--- src/rtl/pc_pkg.sv ---
// pc_pkg: definitions shared by the program-counter unit and its return-address stack.
//   nxt_sel_e     - identifies which source wins the next-PC select
//   DEF_RESET_PC  - default PC loaded by reset
//   DEF_EXC_VEC   - default exception vector
//   step_f/sh_f   - PC increment and offset shift for the chosen addressing mode
package pc_pkg;

   typedef enum logic [2:0] {
      SEL_SEQ,
      SEL_BR,
      SEL_JMP,
      SEL_JR,
      SEL_RET,
      SEL_EXC
   } nxt_sel_e;

   localparam logic [31:0] DEF_RESET_PC = 32'h0000_0000;
   localparam logic [31:0] DEF_EXC_VEC  = 32'h0000_0080;

   // Byte addressing steps one 4-byte instruction; word addressing steps 1.
   function automatic int step_f(input bit byte_addr);
      return byte_addr ? 4 : 1;
   endfunction

   // Branch and jump offsets are in instructions, so they scale by the step.
   function automatic int sh_f(input bit byte_addr);
      return byte_addr ? 2 : 0;
   endfunction

endpackage

--- src/rtl/pc_unit_ras_stack.sv ---
// ras_stack: circular return-address stack.
//   i_clk, i_reset  - clock and synchronous active-high reset
//   i_push, i_pop   - push i_din / pop the top entry (never both in one cycle)
//   i_din           - address to push
//   o_top           - most recently pushed entry
//   o_empty, o_full - occupancy flags
//   o_ovf_set       - a push is happening while full (the oldest entry is lost)
module ras_stack #(
   parameter int AW        = 32,
   parameter int RAS_DEPTH = 4
) (
   input  logic          i_clk,
   input  logic          i_reset,
   input  logic          i_push,
   input  logic          i_pop,
   input  logic [AW-1:0] i_din,
   output logic [AW-1:0] o_top,
   output logic          o_empty,
   output logic          o_full,
   output logic          o_ovf_set
);

   localparam int PW = $clog2(RAS_DEPTH);

   logic [AW-1:0] r_mem [RAS_DEPTH];
   logic [PW-1:0] r_ptr;   // next slot to write
   logic [PW:0]   r_cnt;
   logic [PW-1:0] w_top_idx;

   assign w_top_idx = r_ptr - PW'(1);
   assign o_top     = r_mem[w_top_idx];
   assign o_empty   = (r_cnt == '0);
   assign o_full    = (r_cnt == (PW+1)'(RAS_DEPTH));
   assign o_ovf_set = i_push & o_full;

   always_ff @(posedge i_clk) begin
      if (i_reset) begin
         r_ptr <= '0;
         r_cnt <= '0;
      end else if (i_push) begin
         r_ptr <= r_ptr + PW'(1);
         // When full, the write pointer sits on the oldest entry, so the push
         // overwrites it and the count saturates.
         if (!o_full) r_cnt <= r_cnt + (PW+1)'(1);
      end else if (i_pop) begin
         r_ptr <= w_top_idx;
         r_cnt <= r_cnt - (PW+1)'(1);
      end
   end

   // Storage needs no reset: entries are only read when the count says valid.
   always_ff @(posedge i_clk) begin
      if (i_push) r_mem[r_ptr] <= i_din;
   end

endmodule

--- src/rtl/pc_unit.sv ---
// pc_unit: program counter and next-PC selection for the MIPS core.
//   i_clk, i_reset          - clock, synchronous active-high reset
//   i_stall                 - hold PC, EPC and RAS
//   i_exc_req               - redirect to EXC_VEC, capture EPC
//   i_beq, i_bne, i_zero    - conditional branch controls and ALU zero flag
//   i_imm16                 - signed branch offset in instructions
//   i_jump, i_jal, i_jidx   - absolute jump (jal also pushes the link address)
//   i_jr, i_ret, i_jr_target- register jump; ret pops the RAS instead
//   o_pc, o_pc_plus, o_epc  - current PC, PC + step, exception PC
//   o_ras_miss              - ret taken with an empty RAS (this cycle)
//   o_ras_overflow          - sticky: a push happened with the RAS full
module pc_unit
   import pc_pkg::*;
#(
   parameter int          AW        = 32,
   parameter logic [AW-1:0] RESET_PC = AW'(DEF_RESET_PC),
   parameter logic [AW-1:0] EXC_VEC  = AW'(DEF_EXC_VEC),
   parameter int          BYTE_ADDR = 1,
   parameter int          RAS_DEPTH = 4
) (
   input  logic          i_clk,
   input  logic          i_reset,
   input  logic          i_stall,
   input  logic          i_exc_req,
   input  logic          i_beq,
   input  logic          i_bne,
   input  logic          i_zero,
   input  logic [15:0]   i_imm16,
   input  logic          i_jump,
   input  logic          i_jal,
   input  logic [25:0]   i_jidx,
   input  logic          i_jr,
   input  logic          i_ret,
   input  logic [AW-1:0] i_jr_target,
   output logic [AW-1:0] o_pc,
   output logic [AW-1:0] o_pc_plus,
   output logic [AW-1:0] o_epc,
   output logic          o_ras_miss,
   output logic          o_ras_overflow
);

   localparam int STEP = step_f(BYTE_ADDR != 0);
   localparam int SH   = sh_f(BYTE_ADDR != 0);
   // Bits of the jump target supplied by jidx (plus the zero shift bits);
   // everything above comes from pc_plus.
   localparam logic [AW-1:0] JMASK = (AW'(1) << (26 + SH)) - AW'(1);

   logic [AW-1:0] r_pc;
   logic [AW-1:0] r_epc;
   logic          r_ovf;

   logic [AW-1:0] w_pc_plus;
   logic [AW-1:0] w_imm_sext;
   logic [AW-1:0] w_br_tgt;
   logic [AW-1:0] w_jmp_tgt;
   logic [AW-1:0] w_nxt;
   logic [AW-1:0] w_ras_top;
   logic          w_ras_empty;
   logic          w_ras_full;
   logic          w_ras_ovf_set;
   logic          w_taken;
   logic          w_adv;
   logic          w_push;
   logic          w_pop;
   nxt_sel_e      w_sel;

   assign w_pc_plus  = r_pc + AW'(STEP);
   assign w_imm_sext = {{(AW-16){i_imm16[15]}}, i_imm16};
   assign w_br_tgt   = w_pc_plus + (w_imm_sext << SH);
   assign w_jmp_tgt  = (w_pc_plus & ~JMASK) | (AW'(i_jidx) << SH);
   assign w_taken    = (i_beq & i_zero) | (i_bne & ~i_zero);

   // Priority: exc > (stall) > ret > jr > jal/jump > branch > sequential.
   // Stall is applied at the registers so the select itself stays simple.
   always_comb begin
      w_sel = SEL_SEQ;
      if      (i_exc_req)       w_sel = SEL_EXC;
      else if (i_ret)           w_sel = SEL_RET;
      else if (i_jr)            w_sel = SEL_JR;
      else if (i_jal || i_jump) w_sel = SEL_JMP;
      else if (w_taken)         w_sel = SEL_BR;
   end

   always_comb begin
      w_nxt = w_pc_plus;
      case (w_sel)
         SEL_EXC: w_nxt = EXC_VEC;
         SEL_RET: w_nxt = w_ras_empty ? i_jr_target : w_ras_top;
         SEL_JR:  w_nxt = i_jr_target;
         SEL_JMP: w_nxt = w_jmp_tgt;
         SEL_BR:  w_nxt = w_br_tgt;
         default: w_nxt = w_pc_plus;
      endcase
   end

   // A normal (non-exception, non-stalled) advance; only then may the RAS move.
   assign w_adv  = ~i_reset & ~i_exc_req & ~i_stall;
   assign w_push = w_adv & (w_sel == SEL_JMP) & i_jal;
   assign w_pop  = w_adv & (w_sel == SEL_RET) & ~w_ras_empty;

   ras_stack #(
      .AW        (AW),
      .RAS_DEPTH (RAS_DEPTH)
   ) u_ras (
      .i_clk     (i_clk),
      .i_reset   (i_reset),
      .i_push    (w_push),
      .i_pop     (w_pop),
      .i_din     (w_pc_plus),
      .o_top     (w_ras_top),
      .o_empty   (w_ras_empty),
      .o_full    (w_ras_full),
      .o_ovf_set (w_ras_ovf_set)
   );

   always_ff @(posedge i_clk) begin
      if (i_reset) begin
         r_pc  <= RESET_PC;
         r_epc <= '0;
         r_ovf <= 1'b0;
      end else begin
         if (i_exc_req) begin
            r_pc  <= EXC_VEC;
            r_epc <= r_pc;
         end else if (!i_stall) begin
            r_pc <= w_nxt;
         end
         if (w_ras_ovf_set) r_ovf <= 1'b1;
      end
   end

   assign o_pc           = r_pc;
   assign o_pc_plus      = w_pc_plus;
   assign o_epc          = r_epc;
   assign o_ras_miss     = w_adv & (w_sel == SEL_RET) & w_ras_empty;
   assign o_ras_overflow = r_ovf;

endmodule

--- config.mk ---
export PLATFORM = asap7
export DESIGN_NAME = pc_unit
export DESIGN_NICKNAME = d
export VERILOG_FILES = /design/src/rtl/pc_pkg.sv /design/src/rtl/pc_unit_ras_stack.sv /design/src/rtl/pc_unit.sv
export SDC_FILE = /design/constraint.sdc
export NUM_CORES = 1
export LEC_CHECK = 0
export BUFFER_PORTS_ARGS = -buffer_cell BUFx4_ASAP7_75t_R
export CAP_MARGIN = 20
export CORE_UTILIZATION = 54
export CORNER = BC
export DETAILED_ROUTE_END_ITERATION = 8
export GPL_TIMING_DRIVEN = 0
export PLACE_DENSITY_LB_ADDON = 0.15
export SYNTH_ARGS = -nofsm -noshare
export SYNTH_HDL_FRONTEND = slang
export SYNTH_SLANG_ARGS = --single-unit
--- constraint.sdc ---
# times in ps, capacitances in fF
create_clock -name i_clk -period 375 [get_ports i_clk]
set_input_delay 37.5 -clock i_clk [delete_from_list [all_inputs] [get_ports i_clk]]
set_output_delay 37.5 -clock i_clk [all_outputs]
set_load 3 [all_outputs]
--- asap7_excerpts/config.mk ---
# From asap7/config.mk (excerpt)
# A value set with ?= is a default, which the design's own settings replace.
export DONT_USE_CELLS          = *x1p*_ASAP7* *xp*_ASAP7*
export DONT_USE_CELLS          += SDF* ICG*
export PLACE_DENSITY ?= 0.60
export MIN_ROUTING_LAYER       ?= M2
export MIN_CLK_ROUTING_LAYER   ?= M4
export MAX_ROUTING_LAYER       ?= M7
--- asap7_excerpts/tech.lef ---
# From asap7/lef/asap7_tech_1x_201209.lef (excerpt)
LAYER M1
  TYPE ROUTING ;
  DIRECTION VERTICAL ;
  PITCH 0.036 ;
  WIDTH 0.018 ;
END M1
LAYER M2
  TYPE ROUTING ;
  DIRECTION HORIZONTAL ;
  WIDTH 0.018 ;
  PITCH 0.045 0.036 ;
END M2
LAYER M3
  TYPE ROUTING ;
  DIRECTION VERTICAL ;
  PITCH 0.036 ;
  WIDTH 0.018 ;
END M3
LAYER M4
  TYPE ROUTING ;
  DIRECTION HORIZONTAL ;
  PITCH 0.048 ;
  WIDTH 0.024 ;
END M4
LAYER M5
  TYPE ROUTING ;
  DIRECTION VERTICAL ;
  PITCH 0.048 ;
  WIDTH 0.024 ;
END M5
LAYER M6
  TYPE ROUTING ;
  DIRECTION HORIZONTAL ;
  PITCH 0.064 ;
  WIDTH 0.032 ;
END M6
LAYER M7
  TYPE ROUTING ;
  DIRECTION VERTICAL ;
  PITCH 0.064 ;
  WIDTH 0.032 ;
  TYPE ROUTING ;
  DIRECTION VERTICAL ;
END M7
# From asap7/lef/asap7sc7p5t_28_R_1x_220121a.lef (excerpt)
SITE asap7sc7p5t
  CLASS CORE ;
  SIZE 0.054 BY 0.270 ;
END asap7sc7p5t
--- asap7_excerpts/setRC.tcl ---
# From asap7/setRC.tcl (excerpt)
# kohm/um and fF/um, for estimates until the routed wires are extracted.
set_layer_rc -layer M2 -resistance 4.62311E-02 -capacitance 1.84542E-01
set_layer_rc -layer M3 -resistance 3.63251E-02 -capacitance 1.53955E-01
set_layer_rc -layer M4 -resistance 2.03083E-02 -capacitance 1.89434E-01
set_layer_rc -layer M5 -resistance 1.93005E-02 -capacitance 1.71593E-01
set_layer_rc -layer M6 -resistance 1.18619E-02 -capacitance 1.76146E-01
set_layer_rc -layer M7 -resistance 1.25311E-02 -capacitance 1.47030E-01
set_wire_rc -signal -resistance 3.23151E-02 -capacitance 1.73323E-01
set_wire_rc -clock -resistance 5.13971E-02 -capacitance 1.44549E-01
--- asap7_excerpts/cells.lib ---
/* An excerpt, not the whole library; the values are those that the flow read. It holds, for a
   selection of cell families, the type with the most instances after synthesis (run 1). Some cells
   of the worst setup path after layout (run 1) are included. Delay tables are given for some arcs
   of that path, cut to the rows and columns near its slews and loads. Of an arc's conditions, only
   those that set its delay on the path are kept. Units and nominal conditions, the same in each
   file, are given once. Everything else is left out. */
/* asap7/lib/NLDM/asap7sc7p5t_AO_RVT_FF_nldm_211120.lib.gz */
library (asap7sc7p5t_AO_RVT_FF_nldm_211120) {
  delay_model : table_lookup;
  capacitive_load_unit (1,ff);
  leakage_power_unit : "1pW";
  time_unit : "1ps";
  voltage_unit : "1V";
  input_threshold_pct_fall : 50;
  input_threshold_pct_rise : 50;
  nom_temperature : 0;
  nom_voltage : 0.77;
  output_threshold_pct_fall : 50;
  output_threshold_pct_rise : 50;
  slew_lower_threshold_pct_fall : 10;
  slew_lower_threshold_pct_rise : 10;
  slew_upper_threshold_pct_fall : 90;
  slew_upper_threshold_pct_rise : 90;
  operating_conditions (PVT_0P77V_0C) {
    process : 1;
    temperature : 0;
    voltage : 0.77;
  }
  lu_table_template (delay_template_7x7_x1) {
    variable_1 : input_net_transition;
    variable_2 : total_output_net_capacitance;
  }
  cell (AO21x1_ASAP7_75t_R) {
    area : 0.08748;
    leakage_power () {
      value : 82.0151;
    }
    pin (Y) {
      direction : output;
      function : "(A1 * A2) + (B)";
    }
    pin (A1) {
      direction : input;
      capacitance : 0.620008;
    }
    pin (A2) {
      direction : input;
      capacitance : 0.634173;
    }
    pin (B) {
      direction : input;
      capacitance : 0.634463;
    }
  }
  cell (AO22x2_ASAP7_75t_R) {
    area : 0.1458;
    pin (Y) {
      direction : output;
      function : "(A1 * A2) + (B1 * B2)";
      timing () {
        related_pin : "B2";
        timing_sense : positive_unate;
        timing_type : combinational;
        when : "(!A1 * A2 * B1)";
        cell_fall (delay_template_7x7_x1) {
          index_1 ("10, 20");
          index_2 ("2.88, 5.76, 11.52");
          values ( \
            "22.0174, 26.1738, 33.4484", \
            "25.0841, 29.0847, 36.3446" \
          );
        }
      }
    }
    pin (A1) {
      direction : input;
      capacitance : 0.572704;
    }
    pin (A2) {
      direction : input;
      capacitance : 0.622443;
    }
    pin (B1) {
      direction : input;
      capacitance : 0.609381;
    }
    pin (B2) {
      direction : input;
      capacitance : 0.648766;
    }
  }
}
/* asap7/lib/NLDM/asap7sc7p5t_INVBUF_RVT_FF_nldm_220122.lib.gz */
library (asap7sc7p5t_INVBUF_RVT_FF_nldm_211120) {
  lu_table_template (delay_template_7x7_x1) {
    variable_1 : input_net_transition;
    variable_2 : total_output_net_capacitance;
  }
  cell (BUFx2_ASAP7_75t_R) {
    area : 0.0729;
    leakage_power () {
      value : 86.9786;
    }
    pin (Y) {
      direction : output;
      function : "A";
    }
    pin (A) {
      direction : input;
      capacitance : 0.577042;
    }
  }
  cell (INVx1_ASAP7_75t_R) {
    area : 0.04374;
    leakage_power () {
      value : 32.6162;
    }
    pin (Y) {
      direction : output;
      function : "!A";
    }
    pin (A) {
      direction : input;
      capacitance : 0.683716;
    }
  }
  cell (INVx3_ASAP7_75t_R) {
    area : 0.0729;
    pin (Y) {
      direction : output;
      function : "!A";
      timing () {
        related_pin : "A";
        timing_sense : negative_unate;
        timing_type : combinational;
        cell_rise (delay_template_7x7_x1) {
          index_1 ("5, 10, 20");
          index_2 ("1.44, 2.88, 5.76");
          values ( \
            "4.33433, 5.65107, 8.23892", \
            "5.52383, 7.24391, 9.95335", \
            "7.22276, 9.47072, 13.0249" \
          );
        }
      }
    }
    pin (A) {
      direction : input;
      capacitance : 1.95945;
    }
  }
}
/* asap7/lib/NLDM/asap7sc7p5t_SIMPLE_RVT_FF_nldm_211120.lib.gz */
library (asap7sc7p5t_SIMPLE_RVT_FF_nldm_250407) {
  lu_table_template (delay_template_7x7) {
    variable_1 : input_net_transition;
    variable_2 : total_output_net_capacitance;
  }
  cell (NAND2x1_ASAP7_75t_R) {
    area : 0.08748;
    cell_leakage_power : 73.0228;
    leakage_power () {
      value : 73.0228;
    }
    pin (Y) {
      direction : output;
      function : "(!A) + (!B)";
    }
    pin (A) {
      direction : input;
      capacitance : 1.07898;
    }
    pin (B) {
      direction : input;
      capacitance : 1.08055;
    }
  }
  cell (OR3x1_ASAP7_75t_R) {
    area : 0.08748;
    pin (Y) {
      direction : output;
      function : "(A) + (B) + (C)";
      timing () {
        related_pin : "B";
        timing_sense : positive_unate;
        timing_type : combinational;
        cell_fall (delay_template_7x7) {
          index_1 ("5, 10, 20");
          index_2 ("0.72, 1.44");
          values ( \
            "19.2169, 21.7814", \
            "20.2748, 22.8326", \
            "22.4748, 25.0305" \
          );
        }
      }
    }
    pin (A) {
      direction : input;
      capacitance : 0.653695;
    }
    pin (B) {
      direction : input;
      capacitance : 0.613187;
    }
    pin (C) {
      direction : input;
      capacitance : 0.646268;
    }
  }
}
/* asap7/lib/NLDM/asap7sc7p5t_SEQ_RVT_FF_nldm_220123.lib */
library (asap7sc7p5t_SEQ_RVT_FF_nldm_220123) {
  lu_table_template (delay_template_7x7) {
    variable_1 : input_net_transition;
    variable_2 : total_output_net_capacitance;
  }
  cell (DFFHQNx1_ASAP7_75t_R) {
    area : 0.2916;
    leakage_power () {
      value : 150.698;
    }
    pin (QN) {
      direction : output;
      function : "IQN";
    }
    pin (CLK) {
      direction : input;
      capacitance : 0.52201;
    }
    pin (D) {
      direction : input;
      capacitance : 0.62135;
    }
    ff (IQN,IQNN) {
      clocked_on : "CLK";
      next_state : "!D";
    }
  }
  cell (DFFHQNx2_ASAP7_75t_R) {
    area : 0.30618;
    pin (QN) {
      direction : output;
      function : "IQN";
      timing () {
        related_pin : "CLK";
        timing_sense : non_unate;
        timing_type : rising_edge;
        cell_fall (delay_template_7x7) {
          index_1 ("5, 10, 20");
          index_2 ("1.44, 2.88");
          values ( \
            "39.9083, 43.9944", \
            "41.4538, 45.5373", \
            "44.188, 48.2708" \
          );
        }
      }
    }
    pin (CLK) {
      direction : input;
      capacitance : 0.521959;
    }
    pin (D) {
      direction : input;
      capacitance : 0.621553;
    }
    ff (IQN,IQNN) {
      clocked_on : "CLK";
      next_state : "!D";
    }
  }
}
* Word-level counts from Yosys, hierarchy flattened *
Memory sizes are Yosys's and may differ from the RTL's.
Cells that the tools add are included.

cells by class
  multiplexer cells = 16
  bitwise operators = 17
  reductions and logical operators = 5
  equality and inequality tests = 8
  add/subtract/negate cells = 6

operators with widths
  cell                                                 count
  one-hot mux 32 bit (5 select lines)                  1
  adder 32 x 3 -> 32 bit, second input constant        1
  adder 32 bit                                         1
  2-to-1 mux 32 bit                                    1
  bitwise OR 32 x 28 -> 32 bit                         1
  2-to-1 mux 8 bit                                     2
  2-to-1 mux 3 bit                                     5
  AND 1 bit                                            10
  equality test 3 bit, second input constant           3
  2-to-1 mux 2 bit                                     4
  equality test 3 x 2 -> 1 bit, second input constant  2
  NOT 1 bit                                            5
  adder 3 x 1 -> 3 bit, second input constant          1
  equality test 3 x 1 -> 1 bit, second input constant  1
  zero test 3 bit                                      1
  2-to-1 mux 1 bit                                     3
  subtractor 3 x 1 -> 3 bit, second input constant     1
  adder 2 x 1 -> 2 bit, second input constant          1
  != test 2 x 1 -> 1 bit, second input constant        1
  != test 2 bit, second input constant                 1
  AND reduction 2 bit                                  1
  nonzero test 2 bit                                   1
  OR reduction 2 bit                                   1
  subtractor 2 x 1 -> 2 bit, second input constant     1
  2 further kinds                                      2

storage, ports and cells
  output and inout bits = 98
  flip-flop bits (word level) = 70
  RAM bits = 128
  memories = 1

memories
  memory       words  bits a word  rd ports  clocked after memory_dff  write ports  line                     RTL
  u_ras.r_mem  4      32           1         0                         1            pc_unit_ras_stack.sv:25  logic [AW-1:0] r_mem [RAS_DEPTH];

* Logic depth before layout (Yosys ltp) *
Gate-level depths: netlist (run 1).

  depth after elaboration = 13
  mapped depth = 15

* Hierarchy *
Synthesis (run 1) repeated with hierarchy kept, for this count alone.

unflattened totals
  cells, all modules = 1509
  area total of the unflattened synthesis = 188.155 µm²

by module, submodules not included
  module     area each (µm²)  sequential area each (µm²)  cells each  instances
  pc_unit    99.057           18.954                      841         1
  ras_stack  89.098           38.783                      668         1

* Worst setup path after synthesis (run 1) *
OpenSTA, ideal clock, no wires.

  path type = reg2reg
  start = reg r_pc[2], in the netlist o_pc[2]
  end = reg r_pc[23], in the netlist o_pc[23]
  arrival = 437.3 ps
  setup slack = -69.9 ps
  stages on the path, launching flop included = 16
  buffers on the path = 1
  period minus slack after synthesis = 444.9 ps
  path through = DFFHQNx1 BUFx2 XOR2x2 INVx1 FAx1 FAx1 OR3x1 AND5x1 AOI221x1 AO21x1 AO21x1 AO221x1 AO22x2 OR3x1 AO33x2 AO21x1

between the ends
  cells in the longest elaborated chain, start to end = 3

ends and longest elaborated chain
  item                                 line            RTL
  start, declared                      pc_unit.sv:48   logic [AW-1:0] r_pc;
  start signal, assigned               pc_unit.sv:126  r_pc <= w_nxt;
  adder 32 x 3 -> 32 bit               pc_unit.sv:67   assign w_pc_plus = r_pc + AW'(STEP);
  via o_pc_plus[3]                     pc_unit.sv:36   output logic [AW-1:0] o_pc_plus,
  adder 32 bit                         pc_unit.sv:69   assign w_br_tgt = w_pc_plus + (w_imm_sext << SH);
  one-hot mux 32 bit (5 select lines)  pc_unit.sv:86   case (w_sel)

The timed path passes the listed nets, and every way through them passes these cells.
A chain may end at the register's enable or synchronous reset.

* Worst setup path in the final report (run 1) *
  start = reg r_pc[2], in the netlist o_pc[2]
  end = reg r_pc[23], in the netlist o_pc[23]

between the ends
  cells in the longest elaborated chain, start to end = 3

ends and longest elaborated chain
  item                                     line
  adder 32 x 3 -> 32 bit (*)               pc_unit.sv:67
  adder 32 bit                             pc_unit.sv:69
  one-hot mux 32 bit (5 select lines) (*)  pc_unit.sv:86

Mark *: on every way between the ends. The rest lies on a longest branch, timed or not.

* Use of the excerpt's cells after synthesis (run 1) *
instances and area
  library cell                   count  area of all instances (µm²)
  DFFHQNx1                       198    57.737
  AO21x1                         172    15.047
  NAND2x1                        137    11.985
  INVx1                          128    5.599
  BUFx2                          122    8.894
  OR3x1                          42     3.674
  AO22x2                         1      0.146
  types not in the excerpt (37)  739    84.010
  total                          1539   187.091

* Worst setup path after layout (run 1), arc by arc *
Extracted parasitics: loads include the wires, and delays are computed at the effective capacitance, not at the whole load.

launch
  path type = reg2reg
  clock arrival at the launching flip-flop = 65.4 ps

arcs
  library cell  arc        edge in and out  wire delay to the input (ps)  input transition (ps)  fanout  load capacitance (fF)  cell delay (ps)  output arrival (ps)
  DFFHQNx2      CLK -> QN  rise -> fall     0.0                           15.5                   2       2.17                   45.0             110.3
  BUFx6f        A -> Y     fall -> fall     0.1                           18.6                   2       2.97                   15.9             126.4
  XOR2x2        A -> Y     fall -> fall     0.6                           6.6                    2       3.25                   22.1             149.1
  INVx3         A -> Y     fall -> rise     0.6                           13.6                   2       2.85                   7.9              157.6
  FAx1          A -> CON   rise -> fall     0.2                           9.5                    2       2.97                   21.5             179.2
  FAx1          A -> CON   fall -> rise     0.2                           37.2                   1       0.73                   21.2             200.7
  BUFx3         A -> Y     rise -> rise     0.0                           28.7                   6       4.62                   20.6             221.3
  OR3x1         C -> Y     rise -> rise     0.6                           13.6                   1       0.73                   13.3             235.2
  AND5x1        A -> Y     rise -> rise     0.1                           7.3                    1       1.01                   26.1             261.3
  AOI221x1      C -> Y     rise -> fall     0.1                           13.9                   2       1.66                   13.9             275.3
  AO21x1        A1 -> Y    fall -> fall     0.2                           32.1                   3       2.54                   26.3             301.8
  AO21x1        A2 -> Y    fall -> fall     0.2                           16.7                   2       1.85                   19.8             321.8
  AO221x2       A2 -> Y    fall -> fall     0.1                           12.9                   4       4.10                   32.0             353.9
  AO22x2        B2 -> Y    fall -> fall     0.7                           18.0                   4       4.46                   26.3             380.9
  OR3x1         B -> Y     fall -> fall     0.6                           16.8                   1       0.71                   21.7             403.2
  AO33x2        B3 -> Y    fall -> fall     0.1                           8.7                    1       0.78                   29.4             432.6
  AO21x1        B -> Y     fall -> fall     0.1                           9.4                    1       0.73                   16.0             448.7

at the end point
  arrival = 448.7 ps
  data required time = 438.2 ps
  setup slack = -10.5 ps

==> results of run 1 <==
worst max-delay path: cells and delay by family (launching register included):
kind                       cells  cell delay [ps]
DFF                            1               45
xor gates and xnor gates       1               22
buffers and inverters          3               44
adders and majority gates      2               43
and+or+nand+nor                3               61
AOI/OAI and AO/OA              7              164
worst paths after layout:
path / start / end / slack (ps) / cells after the start
worst min-delay path: i_jr_target[0] / o_pc[0]$_SDFFE_PP0N_ / 4 / 3
worst min register to register: u_ras.r_mem[2][0]$_DFFE_PP_ / u_ras.r_mem[2][0]$_DFFE_PP_ / 46 / 2
worst max-delay path: o_pc[2]$_SDFFE_PP0N_ / o_pc[23]$_SDFFE_PP0N_ / -11 / 16
worst max register to register: o_pc[2]$_SDFFE_PP0N_ / o_pc[23]$_SDFFE_PP0N_ / -11 / 16
layer usage:
metal / part of all wire, % / routed length (µm) / vias to the layer above
M1: - / - / 5816
M2: 34 / 1830 / 8574
M3: 49 / 2640 / 1193
M4: 11 / 609 / 227
M5: 4.6 / 248 / 4
M6: 0.15 / 8 / 0
M7: 0 / 0 / -
per-stage QoR:
step / instances / worst slack, ps / setup TNS (ps) / util (%)
after floorplan: 1539 / -38.4 / -268 / -
after global placement: 1851 / -57.6 / -548 / 61.3
final: 1931 / -10.5 / -49.7 / 64.9
after global routing: 1931 / -17.6 / -168 / 64.9
after CTS: 1923 / -6.50 / -12.0 / 64.7
after detailed placement: 1851 / -59.1 / -570 / 61.3
cells in the final DEF, fill, tap and decap left out, drive strengths merged, types with 8 or more instances in the layout:
| master | n |
|---|---|
| DFFHQN | 198 |
| MAJ | 9 |
| AO221 | 53 |
| XOR2 | 11 |
| OR4 | 26 |
| AND4 | 9 |
| OR3 | 43 |
| NOR2 | 90 |
| OA211 | 104 |
| AOI21 | 10 |
| AND3 | 31 |
| OAI21 | 44 |
| NAND2 | 138 |
| AO21 | 173 |
| AO32 | 14 |
| OR2 | 51 |
| XNOR2 | 55 |
| INV | 136 |
| AND2 | 77 |
| NOR3 | 9 |
| OA21 | 87 |
| OR5 | 8 |
| BUF | 379 |
power by group:
part	internal (mW)	switching, mW
Combinational	0.229	0.201
Sequential	0.853	0.0301
Clock	0.357	0.354
Total	1.44	0.585
logic make-up (layout without fill, tap and decap cells):
kind of cell               after synthesis  in the layout
xor gates and xnor gates                66             66
buffers and inverters                  264            520
AOI/OAI and AO/OA                      512            512
adders and majority gates               11             11
DFF                                    198            198
and+or+nand+nor                        488            488
cell type report:
cell class | count | share of cell area (%)
inverter | 130 | 2.63
timing repair buffer | 225 | 10.2
multi-input combinational | 1077 | 51.4
clock inverter | 11 | 1.06
clock buffer | 21 | 1.96
sequential | 198 | 26.1
buffer | 133 | 4.87
tap | 136 | 1.79
sequential cells by signal (all words and copies together), names as in the netlist:
register,count
o_epc,32
u_ras.r_mem,128
u_ras.r_ptr,2
o_pc,32
u_ras.r_cnt,3
o_ras_overflow,1
timing repair:
action | 4_1_cts | 5_1_grt
hold endpoints to repair | 3 | 1
pin swaps | 45 | 36
setup endpoints to repair | 24 | 20
setup buffers | 39 | 7
hold buffers | 2 | 1
resized for setup | 34 | 6
==> impl_metrics.tcl, run 1 <==
set metrics [dict create \
    status "finished with violations" \
    violations "negative setup slack" \
    fin_area_um2 221 \
    start_kind "register" \
    areaGrowthSynthToFinish_pct 18.4 \
    synth_nets 1626 \
    min_period_over_period_pct 103 \
    slew_headroom_pct 79.2 \
    htree_levels 4 \
    core_area_um2 341 \
    die_h_um 20.6 \
    top_usage_layer "M2" \
    dr_total_vias 15800 \
    grt_max_degree 20 \
    worstSetupPathType "reg -> reg" \
    die_area_um2 425 \
    arrival_ps 449 \
    final-max-slew-violation-count 0 \
    synth.top_cells.by_area "DFFHQNx1, AO21x1, OA211x2, NAND2x1, BUFx2" \
    m3_usage_pct 30.8 \
    synth-main-ff-cell "DFFHQNx1" \
    ys_seq_area_share_pct 30.9 \
    place.gp.congestion 0.631 \
    cp_slowest_cell "DFFHQNx2" \
    yosys.area.top_type "DFFHQNx1" \
    synth_cells 1539 \
    synth-xor-area-share_pct 5.70 \
    critPathMaxStageDelay_ps 45 \
    synth_commonest_cells "DFFHQNx1, AO21x1, NAND2x1" \
    grt_pass1_vias 13900 \
    register_area_um2 57.8 \
    wl_per_cell_um 2.77 \
    crit_chain "BUFx6f -> XOR2x2 -> INVx3 -> FAx1 -> FAx1 -> BUFx3 -> OR3x1 -> AND5x1 -> AOI221x1 -> AO21x1 -> AO21x1 -> AO221x2 -> AO22x2 -> OR3x1 -> AO33x2 -> AO21x1" \
    finClkSkew_ps 6.63 \
    synth-seq-cells 198 \
    cts_tree "built" \
    max_freq_mhz 2590 \
    ctsRootBufferMaster "BUFx4" \
    max-clock-path-buffers 2 \
    async_flop_share_pct 0 \
    total_power_mw 2.02 \
    end_kind "register" \
    synth_simple_gate_area_share_pct 23.9 \
    grtUsagem2_pct 32.2 \
    fin_crit_ps 386 \
    grt_pass1_wl_um 7790 \
    peakVddDrop_uv 4280 \
    drive_gt1_share_pct 45.0 \
    rsz0062_at_grt "yes" \
    synth_compound_area_share_pct 30.2 \
    initial_core_util_pct 54.9 \
    antenna_left 0 \
    synth_comb_area_leader "compound AO/OA/AOI/OAI gates" \
    synth_cell_types 44 \
    row_count 68 \
    timing.hold.ws_ps 3.65 \
    synth_most_common_cell "DFFHQNx1" \
    firstDrtPassIters 4 \
    cts.sinks 198 \
    worst_slack_ps -10.5 \
    max_cap_violations 0 \
    worstPathMaxFanout 6 \
    die_w_um 20.6 \
    track_usage_pct 14.8 \
    multi_input_area_um2 114 \
    worstMarginPinSlew_ps 66.5 \
    grt-ovfl-total 0 \
    grtUsagem4_pct 3.57 \
    powerDensity_nw_per_um2 9140 \
    worst_setup_hold_path_clk_slew_ps 15 \
    yosys_warnings 1 \
    hold_class "in -> reg" \
    cts_made_buffers 17 \
    post_synth_fa_ha_maj_area_fraction_pct 0.849 \
    place_area_um2 209 \
    insertion_delay_ps 69 \
    first_iter_violations 450 \
    postSynthAreaPerCell_um2 0.122 \
    synth_top_area_share_pct 30.9 \
    syn_area_um2 187 \
    routed_wirelength_um 5340 \
    critPathMostFrequentCell "AO21x1" \
    hpwlAfterDp_um 4080 \
    n_fill_cell 1896 \
    antenna_cells 0 \
    io_buffer_count 176 \
    ios 183 \
    cp.required_ps 438 \
    drc 0 \
    leakagePower_nw 163 \
    num-nets-final 1869 \
    viasPerCell 8.19 \
    finalSetupViolations 12 \
    timing.final.hold_violations 0 \
]
Power figures use the tool's default switching activity.
==> run 2: changes to the inputs <==
Settings changed: CORE_UTILIZATION 54 to 45.
==> run 2 against run 1 <==
Register-to-register slack barely moved; total power decreased by 0.92%; clock power down 3%; the run still ends with negative setup slack unresolved; cell area decreased by 0.16%; via count decreased by 0.49%; flip-flop and latch count did not move; clock skew is 0.80 ps lower.
==> impl_metrics.tcl, run 2 (synthesized netlist as in run 1, its figures left out) <==
set metrics [dict create \
    ios 183 \
    power_switching_mw 0.578 \
    drc 0 \
    finalSetupViolations 10 \
    cts_made_buffers 17 \
    timing.hold.ws_ps 5.74 \
    wl_per_cell_um 2.93 \
    clock_power_share_pct 34.5 \
    wl_m3_um 2830 \
    worst_setup_hold_path_clk_slew_ps 15 \
    firstDrtPassIters 5 \
    r2r_slack_ps -12 \
    status "finished with violations" \
    die_h_um 22.4 \
    insertion_delay_ps 70 \
    max_cap_violations 0 \
    grt_pass1_wl_um 8200 \
    worstMarginPinSlew_ps 63.7 \
    critPathMaxStageDelay_ps 48 \
    die_w_um 22.4 \
    seqPwrFrac_pct 44.1 \
    antenna_left 0 \
    dr_wl_m4_um 554 \
    crit_chain "BUFx6f -> XOR2x2 -> INVx3 -> FAx1 -> FAx1 -> BUFx3 -> OA211x2 -> AO21x1 -> AOI221x1 -> AO21x2 -> AO21x1 -> AO221x2 -> AO22x2 -> BUFx3 -> AOI211x1 -> OA21x2 -> OA211x2" \
    num-nets-final 1870 \
    end_kind "register" \
    mostFrequentLayoutCell "DFFHQNx1" \
    cp_slowest_cell "DFFHQNx2" \
    dr_total_vias 15700 \
    cts_tree "built" \
    power.internal_mw 1.43 \
    fin_crit_ps 387 \
    hpwlAfterDp_um 4340 \
    finClkSkew_ps 5.83 \
    grt_max_degree 19 \
    leakagePower_nw 162 \
    m2_length_um 2050 \
    grt-ovfl-total 0 \
    power_frac_comb_pct 21.4 \
    cts.sinks 198 \
    cp.required_ps 440 \
    rsz0062_at_grt "yes" \
    htree_levels 4 \
    layout_common_cells "DFFHQNx1, BUFx4, AO21x1, NAND2x1, INVx1" \
    power.share.switching_pct 28.8 \
    die_area_um2 501 \
    start_kind "register" \
    routed_wirelength_um 5700 \
    max-clock-path-buffers 2 \
    core_area_um2 412 \
    worst_slack_ps -11.5 \
    powerDensity_nw_per_um2 9070 \
    violations "negative setup slack" \
    areaGrowthSynthToFinish_pct 18.2 \
    drive_gt1_share_pct 45.1 \
    slew_headroom_pct 80.1 \
    arrival_ps 451 \
    peakVddDrop_uv 4230 \
    viasPerCell 8.09 \
    top_register "u_ras.r_mem" \
    antenna_cells 0 \
    n_fill_cell 2325 \
    place.gp.congestion 0.623 \
    worstSetupPathType "reg -> reg" \
    track_usage_pct 13.5 \
    min_period_over_period_pct 103 \
    max_freq_mhz 2590 \
    largest_reg_flops 128 \
    row_count 75 \
    timing.final.hold_violations 0 \
    initial_core_util_pct 45.4 \
    hold_class "in -> reg" \
    worstPathMaxFanout 6 \
    first_iter_violations 435 \
    fin_util_pct 53.6 \
    io_buffer_count 176 \
    ctsRootBufferMaster "BUFx4" \
    final-max-slew-violation-count 0 \
    grt_pass1_vias 14000 \
]
-- run 2: changes by cell type in the layout (fill, tap and decap cells not counted), moves of 2 or more --
cell and delta:
BUFx3 +6, BUFx4 -3, CKINVDCx8 -2, INVx3 -4
INVx5 +2
-- run 2: timing repair --
action / 4_1_cts / 5_1_grt
pin swaps: 38 / 40
gates cloned: 0 / 0
resized for setup: 21 / 22
setup buffers: 34 / 14
setup endpoints to repair: 24 / 21
endpoints found under the hold margin: 5 / 0
hold buffers: 4 / 0
-- run 2: power groups by stage --
stage	logic (mW)	clock network, mW	registers [mW]
6_report	0.429	0.692	0.884
2_1_floorplan	0.304	0	0.909
3_5_place_dp	0.409	0	0.912
4_1_cts	0.422	0.696	0.884
5_1_grt	0.444	0.721	0.885
3_3_place_gp	0.408	0	0.911
-- run 2: worst paths after layout --
check / startpoint / to / depth (start not counted)
max: o_pc[2]$_SDFFE_PP0N_ / o_pc[27]$_SDFFE_PP0N_ / 17
min: i_reset / o_pc[7]$_SDFFE_PP0P_ / 4
max reg2reg: o_pc[2]$_SDFFE_PP0N_ / o_pc[27]$_SDFFE_PP0N_ / 17
min reg2reg: u_ras.r_mem[3][0]$_DFFE_PP_ / u_ras.r_mem[3][0]$_DFFE_PP_ / 2
-- run 2: area by class of cell --
type	instances	area [µm²]	share of cell area, %
flip-flops and latches	198	57.8	26.1
inverters	130	5.79	2.62
multi-input cells	1077	114	51.5
clock inverters	10	1.84	0.831
well taps	150	4.37	1.98
clock buffers	21	4.27	1.93
repair buffers	228	22.7	10.3
plain buffers	131	10.5	4.73
-- run 2: stage by stage --
stage                     setup TNS [ps]  power [mW]  worst slack, ps  instance area [µm²]  cells
after floorplan                     -268        1.21            -38.4                  187   1539
after global placement              -591        1.32            -59.3                  210   1865
after detailed placement            -622        1.32            -60.9                  210   1865
after CTS                          -43.4        2.00            -10.2                  219   1933
after global routing                -161        2.05            -21.7                  221   1945
final                              -57.7        2.01            -11.5                  221   1945
-- run 2: metal layers --
layer / share of wire, % / vias to the layer above / GRT usage, %
M3: 50 / 1047 / 27.9
M2: 36 / 8670 / 29.8
M1: - / 5818 / -
M7: 0 / - / 0
M5: 4.6 / 0 / 4.66
M6: 0 / 0 / 0
M4: 9.7 / 201 / 3.01
-- run 2: worst max-delay path, delay by kind of cell (launching register included) --
family | cells | cell delay (ps)
AO/OA/AOI/OAI | 10 | 200
XOR/XNOR | 1 | 27
adder cells (fa/ha/maj) | 2 | 45
buffers and inverters | 4 | 60
flip-flops | 1 | 48
==> run 3: changes to the inputs <==
Settings changed: BUFFER_PORTS_ARGS -buffer_cell BUFx4_ASAP7_75t_R to not set, DONT_BUFFER_PORTS set to 1.
==> run 3 against run 2 <==
Worst setup slack lost 29 ps; fmax is 7.1% lower; the run still ends with negative setup slack unresolved; critical path type unchanged; sequential power barely moved; sequential share of layout area up 2.4 points.
==> impl_metrics.tcl, run 3 (synthesized netlist as in run 1, its figures left out) <==
set metrics [dict create \
    pre_cts_ws_ps -73.4 \
    track_usage_pct 13.4 \
    violations "negative setup slack" \
    n_fill_cell 2272 \
    ios 183 \
    largest_reg_flops 128 \
    firstDrtPassIters 4 \
    layout_common_cells "DFFHQNx1, AO21x1, BUFx2, NAND2x1, INVx1" \
    worstSetupPathType "reg -> reg" \
    power.share.switching_pct 28.8 \
    insertion_delay_ps 70 \
    worstMarginPinSlew_ps 71.5 \
    min_period_over_period_pct 111 \
    seqPwrFrac_pct 45.2 \
    mostFrequentLayoutCell "DFFHQNx1" \
    routed_wirelength_um 5700 \
    finalSetupViolations 20 \
    total_power_mw 1.96 \
    leakagePower_nw 146 \
    max_cap_violations 0 \
    cts_made_buffers 17 \
    num-nets-final 1702 \
    m3_usage_pct 26.4 \
    die_w_um 22.4 \
    fin_util_pct 49.2 \
    cts.sinks 198 \
    fin_area_um2 203 \
    worstReg2RegStart "o_pc[2]$_SDFFE_PP0N_" \
    max_freq_mhz 2400 \
    htree_levels 4 \
    antenna_left 0 \
    timing.final.hold_violations 0 \
    min_from "i_jr_target[30]" \
    worstPathMaxFanout 5 \
    cp.required_ps 439 \
    worst_setup_hold_path_clk_slew_ps 15 \
    row_count 75 \
    place.gp.congestion 0.618 \
    slew_headroom_pct 77.7 \
    peakVddDrop_uv 3360 \
    finClkSkew_ps 5.21 \
    die_area_um2 501 \
    end_kind "register" \
    critPathMostFrequentCell "AO21x1" \
    top_register "u_ras.r_mem" \
    start_kind "register" \
    grtUsagem2_pct 29.7 \
    crit_path_start "o_pc[2]$_SDFFE_PP0N_" \
    top_usage_layer "M2" \
    drive_gt1_share_pct 39.2 \
    crit_chain "BUFx6f -> XOR2x2 -> INVx3 -> FAx1 -> FAx1 -> BUFx3 -> OR3x1 -> AND5x1 -> AOI221x1 -> AO21x1 -> AO21x1 -> AO221x2 -> AO22x2 -> OR3x1 -> AO33x2 -> AO21x1" \
    ctsRootBufferMaster "BUFx4" \
    viasPerCell 8.39 \
    initial_core_util_pct 45.4 \
    grt_pass1_vias 12900 \
    core_area_um2 412 \
    power_switching_mw 0.563 \
    drc 0 \
    power_frac_comb_pct 18.5 \
    rsz0062_at_grt "yes" \
    worst_slack_ps -41.0 \
    status "finished with violations" \
    critPathMaxStageDelay_ps 56 \
    cts_tree "built" \
    fin_crit_ps 416 \
    die_h_um 22.4 \
    hold_class "in -> reg" \
    antenna_cells 0 \
    grt_max_degree 19 \
    arrival_ps 480 \
    cp_slowest_cell "DFFHQNx2" \
    powerDensity_nw_per_um2 9660 \
    grt_pass1_wl_um 8050 \
    grtUsagem4_pct 3.65 \
    final-max-slew-violation-count 0 \
    dr_total_vias 14900 \
    grt-ovfl-total 0 \
    power.internal_mw 1.40 \
    wl_per_cell_um 3.21 \
    first_iter_violations 437 \
    hpwlAfterDp_um 4360 \
    io_buffer_count 0 \
    clock_power_share_pct 36.4 \
    areaGrowthSynthToFinish_pct 8.41 \
    place_area_um2 192 \
    max-clock-path-buffers 2 \
]
-- run 3: what timing repair did --
item,4_1_cts,5_1_grt
pin swaps,37,33
gates resized for setup,11,9
endpoints found under the hold margin,18,2
cloned,1,1
setup buffers,16,10
hold buffers,28,2
setup endpoints to repair,25,25
-- run 3: stage by stage --
| stage | hold WS (ps) | cells | setup TNS [ps] |
|---|---|---|---|
| 3_5_place_dp | 35.8 | 1689 | -875 |
| 4_1_cts | 0.674 | 1766 | -354 |
| 3_3_place_gp | 35.8 | 1689 | -844 |
| 6_report | 6.52 | 1778 | -453 |
| 2_1_floorplan | 32.2 | 1539 | -268 |
| 5_1_grt | 0.129 | 1778 | -607 |
-- run 3: final cells by class --
| type | instances | area, µm² | area share, % |
|---|---|---|---|
| timing repair buffer | 56 | 4.51 | 2.22 |
| timing repair inverter | 1 | 0.0583 | 0.0288 |
| tap | 150 | 4.37 | 2.16 |
| buffer | 134 | 10.5 | 5.19 |
| sequential | 198 | 57.8 | 28.5 |
| multi-input combinational | 1077 | 114 | 56.0 |
| clock buffer | 22 | 4.55 | 2.24 |
| clock inverter | 10 | 1.60 | 0.791 |
| inverter | 130 | 5.82 | 2.87 |
-- run 3: power by group through the flow --
stage | clock (mW) | sequential, mW | combinational, mW
final | 0.713 | 0.885 | 0.362
after global routing | 0.746 | 0.886 | 0.375
after CTS | 0.719 | 0.885 | 0.357
after detailed placement | 0 | 0.912 | 0.343
after global placement | 0 | 0.912 | 0.341
after floorplan | 0 | 0.909 | 0.304
-- run 3: path summary, 6_finish.rpt --
| kind | to | slack [ps] | cells after the start |
|---|---|---|---|
| min | o_pc[30]$_SDFFE_PP0N_ | 7 | 3 |
| max reg2reg | o_pc[23]$_SDFFE_PP0N_ | -41 | 16 |
| max | o_pc[23]$_SDFFE_PP0N_ | -41 | 16 |
| min reg2reg | u_ras.r_mem[3][1]$_DFFE_PP_ | 46 | 2 |
-- run 3: metal layers --
layer	wire length, µm	vias to the layer above	share of wire [%]
M6	7	2	0.12
M2	2080	8285	36
M4	544	219	9.5
M7	0	-	0
M5	373	6	6.5
M3	2700	927	47
M1	-	5481	-
-- run 3: critical path: cells and delay by family (launching register included) --
family                   cells  cell delay [ps]
AO/OA/AOI/OAI                7              162
buffers and inverters        3               51
XOR/XNOR                     1               30
AND/OR/NAND/NOR              3               64
flip-flops                   1               56
adder cells (fa/ha/maj)      2               44
